[src/rtl/fir_param.sv]
// Parametrised direct-form FIR filter with run-time coefficient loading.
// Two-stage pipeline (products, then sum/scale/saturate), fixed 2-cycle latency.
module fir_param #(
    parameter int NT  = 11,
    parameter int DW  = 8,
    parameter int AW  = 6,
    parameter int SAT = 1
) (
    input  logic                 CLK,
    input  logic                 RST,
    input  logic signed [DW-1:0] DIN,
    input  logic                 VIN,
    input  logic                 COEF_WE,
    input  logic [AW-1:0]        COEF_ADDR,
    input  logic signed [DW-1:0] COEF_DATA,
    output logic signed [DW-1:0] DOUT,
    output logic                 VOUT,
    output logic                 OVF
);

    localparam int PW    = 2 * DW;
    localparam int ACC_W = PW + $clog2(NT);
    localparam int SH_W  = ACC_W - DW + 1;

    // Clamp to the nearest bound when saturating; otherwise keep the low DW bits.
    function automatic logic signed [DW-1:0] fit_out(input logic signed [SH_W-1:0] v,
                                                     input logic ovf);
        logic signed [DW-1:0] r;
        if (ovf && (SAT != 0)) begin
            r = v[SH_W-1] ? {1'b1, {(DW-1){1'b0}}} : {1'b0, {(DW-1){1'b1}}};
        end else begin
            r = v[DW-1:0];
        end
        return r;
    endfunction

    logic signed [DW-1:0]    x_r [NT];
    logic signed [DW-1:0]    h_r [NT];
    logic signed [PW-1:0]    p_r [NT];
    logic                    v0_r;
    logic                    v1_r;
    logic signed [ACC_W-1:0] acc_s;
    logic signed [SH_W-1:0]  sh_s;
    logic                    ovf_s;
    logic signed [DW-1:0]    res_s;
    logic                    acc_unused_s;

    // Delay line, coefficient bank and accept flag.
    always_ff @(posedge CLK) begin
        if (RST) begin
            for (int i = 0; i < NT; i++) begin
                x_r[i] <= {DW{1'b0}};
                h_r[i] <= {DW{1'b0}};
            end
            v0_r <= 1'b0;
        end else begin
            v0_r <= VIN;
            if (VIN) begin
                x_r[0] <= DIN;
                for (int i = 1; i < NT; i++) begin
                    x_r[i] <= x_r[i-1];
                end
            end
            // Out-of-range addresses match no tap and are dropped.
            if (COEF_WE) begin
                for (int i = 0; i < NT; i++) begin
                    if (COEF_ADDR == AW'(i)) begin
                        h_r[i] <= COEF_DATA;
                    end
                end
            end
        end
    end

    // Stage 1: full-precision tap products.
    always_ff @(posedge CLK) begin
        if (RST) begin
            for (int i = 0; i < NT; i++) begin
                p_r[i] <= {PW{1'b0}};
            end
            v1_r <= 1'b0;
        end else begin
            for (int i = 0; i < NT; i++) begin
                p_r[i] <= PW'(x_r[i]) * PW'(h_r[i]);
            end
            v1_r <= v0_r;
        end
    end

    // Sum products, drop DW-1 fraction bits and detect out-of-range results.
    always_comb begin
        acc_s = {ACC_W{1'b0}};
        for (int i = 0; i < NT; i++) begin
            acc_s = acc_s + ACC_W'(p_r[i]);
        end
        sh_s         = acc_s[ACC_W-1:DW-1];
        acc_unused_s = ^acc_s[DW-2:0];
        ovf_s        = (sh_s[SH_W-1:DW-1] != {(SH_W-DW+1){sh_s[DW-1]}});
        res_s        = fit_out(sh_s, ovf_s);
    end

    // Stage 2: registered outputs; DOUT holds between valid pulses.
    always_ff @(posedge CLK) begin
        if (RST) begin
            DOUT <= {DW{1'b0}};
            VOUT <= 1'b0;
            OVF  <= 1'b0;
        end else begin
            VOUT <= v1_r;
            if (v1_r) begin
                DOUT <= res_s;
                OVF  <= ovf_s;
            end else begin
                OVF  <= 1'b0;
            end
        end
    end

endmodule

[config.mk]
export PLATFORM = ihp-sg13g2
export DESIGN_NAME = fir_param
export DESIGN_NICKNAME = d
export VERILOG_FILES = /design/src/rtl/fir_param.sv
export SDC_FILE = /design/constraint.sdc
export NUM_CORES = 2
export LEC_CHECK = 0
export BUFFER_PORTS_ARGS = -buffer_cell sg13g2_buf_2
export CAP_MARGIN = 20
export CORE_ASPECT_RATIO = 0.7
export CORE_MARGIN = 20
export CORE_UTILIZATION = 30
export DETAILED_ROUTE_END_ITERATION = 8
export SLEW_MARGIN = 20
export SYNTH_ARGS = -nofsm -noshare
export SYNTH_HDL_FRONTEND = slang
export SYNTH_SLANG_ARGS = --single-unit
export TNS_END_PERCENT = 1
[constraint.sdc]
create_clock -name CLK -period 4.75 [get_ports CLK]
set_input_delay 0.475 -clock CLK [delete_from_list [all_inputs] [get_ports CLK]]
set_output_delay 0.475 -clock CLK [all_outputs]
set_load 0.1 [all_outputs]
==> flow_summary_export.csv <==
group,metric,value,unit
die,die-area,0.374,sq mm
clock_network,clockBufferDepth,3,
critical_path,regToRegSetupSlack,0.76,ns
global_routing,grt.total_usage,7.23,%
flow_run,maxCapViolations,0,
critical_path,r2r-start,"p_r[0][113]",
clock_network,cts_root_buf,"buf_16",
final_layout,area_growth,-0.0278,%
routing,drtIter0Drc,2990,
placement,gp_congestion,0.479,
final_layout,utilization,30.3,%
global_routing,overflow,0,
pwr,vdd_drop_max,0.00800,V
clock_network,cts_made_buffers,55,
clock_network,cts_sinks,364,
routing,wl_metal4,8.42,mm
routing,drc,0,
routing,dr_total_vias,52512,
clock_network,cts_setup_buffers,0,
logic_synthesis,ys_seq_area_share,18.2,%
timing,drv_slew,0,
critical_path,crit_fanout,8,
worst_hold_path,hold_end,"v1_r",
die,fp.dieH,518,um
logic_synthesis,yosys-top-cells-area,"dfrbpq_1 18%, xnor2_1 17%, nand2_1 8.7%",
clock_network,clock_latency,0.32,ns
routing,ant_nets,0,
routing,route.metal3.wl,111,mm
die,pin_count,36,
critical_path,crit_type,"reg -> reg",
final_layout,regArea,0.0178,sq mm
global_routing,grt_pass1_vias,51008,
placement,io_buffer_count,35,
die,nWellTaps,0,
clock_network,cts_tree,"built",
critical_path,cp-start-kind,"flop",
worst_hold_path,min-delay-start,"v0_r",
placement,dp_hpwl,180,mm
routing,top_layer,"Metal5",
final_layout,multiInputGateArea,0.0694,sq mm
timing,fmax,250,MHz
timing,finalHoldViolCount,0,
worst_hold_path,hold_path_class,"reg -> reg",
critical_path,required,4.95,ns
final_layout,num_antenna_cells,0,
timing,slew_headroom,67.1,%
logic_synthesis,yosys_warnings,2,
global_routing,antenna_found_initial,9,
routing,wl_per_cell,26.2,um
die,rows,125,
critical_path,reg2reg_to,"DOUT[0]",
die,die_x,722,um
logic_synthesis,postSynth.topFlopCell,"dfrbpq_1",
clock_network,clk_pin_slew,0.03,ns
global_routing,grt_max_degree,9,
final_layout,drive_gt1_share,1.48,%
die,start_util,30.3,%
logic_synthesis,synth.distinct_cells,42,
pwr,power_density,74.6,mW/mm^2
worst_hold_path,hold_depth,1,
timing,fin_setup_tns,0,ns
logic_synthesis,syn_area_per_cell,11.6,sq um
routing,vias_per_cell,6.31,
clock_network,htree_levels,3,
timing,fin_crit,3.99,ns
run_status,outcome,"complete, no violations",
critical_path,worst-r2r-cell-count,21,
routing,wl_metal2,98.2,mm
timing,drv_fanout,0,
logic_synthesis,synth_top_area_share,18.2,%
global_routing,grt_pass1_wl,333,mm
timing,setup_viol,0,
final_layout,final_cell_mix,"1,170 x nand2_1, 1,167 x xnor2_1, 761 x o21ai_1, 727 x nor2_1, 569 x a21oi_1",
timing,timing.final.crit_share,84.1,%
timing,rsz0062_at_grt,"false",
critical_path,cp-end-kind,"flop",
logic_synthesis,synth_area,0.0978,sq mm
critical_path,critical_path_arrival,4.19,ns
final_layout,layout.cells.most_common,"nand2_1",
clock_network,ctsResizeCount,0,
routing,wl,218,mm
timing,tightest_slew,0.825,ns
final_layout,fillCellCount,21969,
die,coreArea,0.322,sq mm
timing,skew,0.0178,ns
logic_synthesis,synth.largest_area_cell,"dfrbpq_1",
logic_synthesis,synthCells,8449,
pwr,total_leakage_power,14.3,uW
logic_synthesis,ys_ff_latch,364,
final_layout,fin_nets,8349,
clock_network,ctsHoldBuffers,0,
routing,dr.pass1.iters,5,
## synth_stat cells (all sizes together) (112+ instances only)
cell type,number
and2,245
nand2,1176
a21oi,575
xor2,302
inv,243
buf,1082
nand2b,268
xnor2,1167
nor3,144
a22oi,214
nor2b,162
a21o,168
o21ai,761
nand4,112
nand3,164
or2,174
mux2,116
nor2,729
dfrbpq,364
## state kept, by name, summed over array words and instances, names as in the netlist
name / count
x_r: 88
p_r: 176
OVF: 1
DOUT: 8
v0_r: 1
v1_r: 1
VOUT: 1
h_r: 88
## metal layers
metal | global-route usage, % | up-vias
Metal5 | 0 | -
Metal4 | 0.165 | 39
Metal3 | 13.7 | 1560
Metal2 | 15.2 | 23813
Metal1 | - | 27100
## where the power goes
part / internal, uW / switching [uW] / total [uW]
clock: 1750 / 1050 / 2810
sequential: 4170 / 15.2 / 4190
combinational: 80.9 / 212 / 294
## logic make-up after synthesis
kind of cell	synth area share [%]
AOI/OAI and AO/OA	18.6
xor gates and xnor gates	21.8
buffers and inverters	10.8
DFF	18.2
muxes	2.15
other	0.00742
and+or+nand+nor	28.5
## cell type report
type / count / area share (%)
Clock buffer: 57 / 2.64
Inverter: 243 / 1.35
Tie cell: 364 / 2.70
Sequential cell: 364 / 18.2
Timing Repair Buffer: 536 / 4.05
Multi-Input combinational cell: 6759 / 71.0
Clock inverter: 2 / 0.0148
## worst max-delay path by stage
stage	end	cells past startpoint	slack, ns	start
after CTS	DOUT[3]	21	0.82	p_r[0][29]
after detailed placement	DOUT[3]	21	0.84	p_r[0][29]
after global routing	DOUT[0]	21	0.36	p_r[0][113]
after global placement	DOUT[0]	21	0.96	p_r[0][29]
final	DOUT[0]	21	0.76	p_r[0][113]
after floorplan	DOUT[3]	28	1.42	p_r[0][76]
## critical path: stages (launching register included)
cell,delay (ns)
dfrbpq_1,0.20
o21ai_1,0.21
a22oi_1,0.15
o21ai_1,0.15
nand4_1,0.28
a21oi_1,0.22
xnor2_1,0.14
xnor2_1,0.12
or3_1,0.17
a22oi_1,0.08
o21ai_1,0.09
a221oi_1,0.57
a21oi_1,0.19
nor2_1,0.25
nand3b_1,0.13
and4_1,0.15
a21o_1,0.13
o21ai_1,0.07
mux2_2,0.24
buf_1,0.15
o21ai_1,0.11
or2_1,0.08
## per-stage QoR
stage               cells  hold WS [ns]  power [uW]  area, sq um  setup WS [ns]
global route         8325         0.238        7460        97800          0.356
CTS                  8325         0.210        7310        97800          0.820
global placement     8266         0.255        4510        95200          0.955
floorplan            8812         0.246        4430       100000           1.42
detailed placement   8266         0.256        4510        95200          0.838
finish               8325         0.254        7300        97800          0.755
Power figures use the tool's default switching activity.
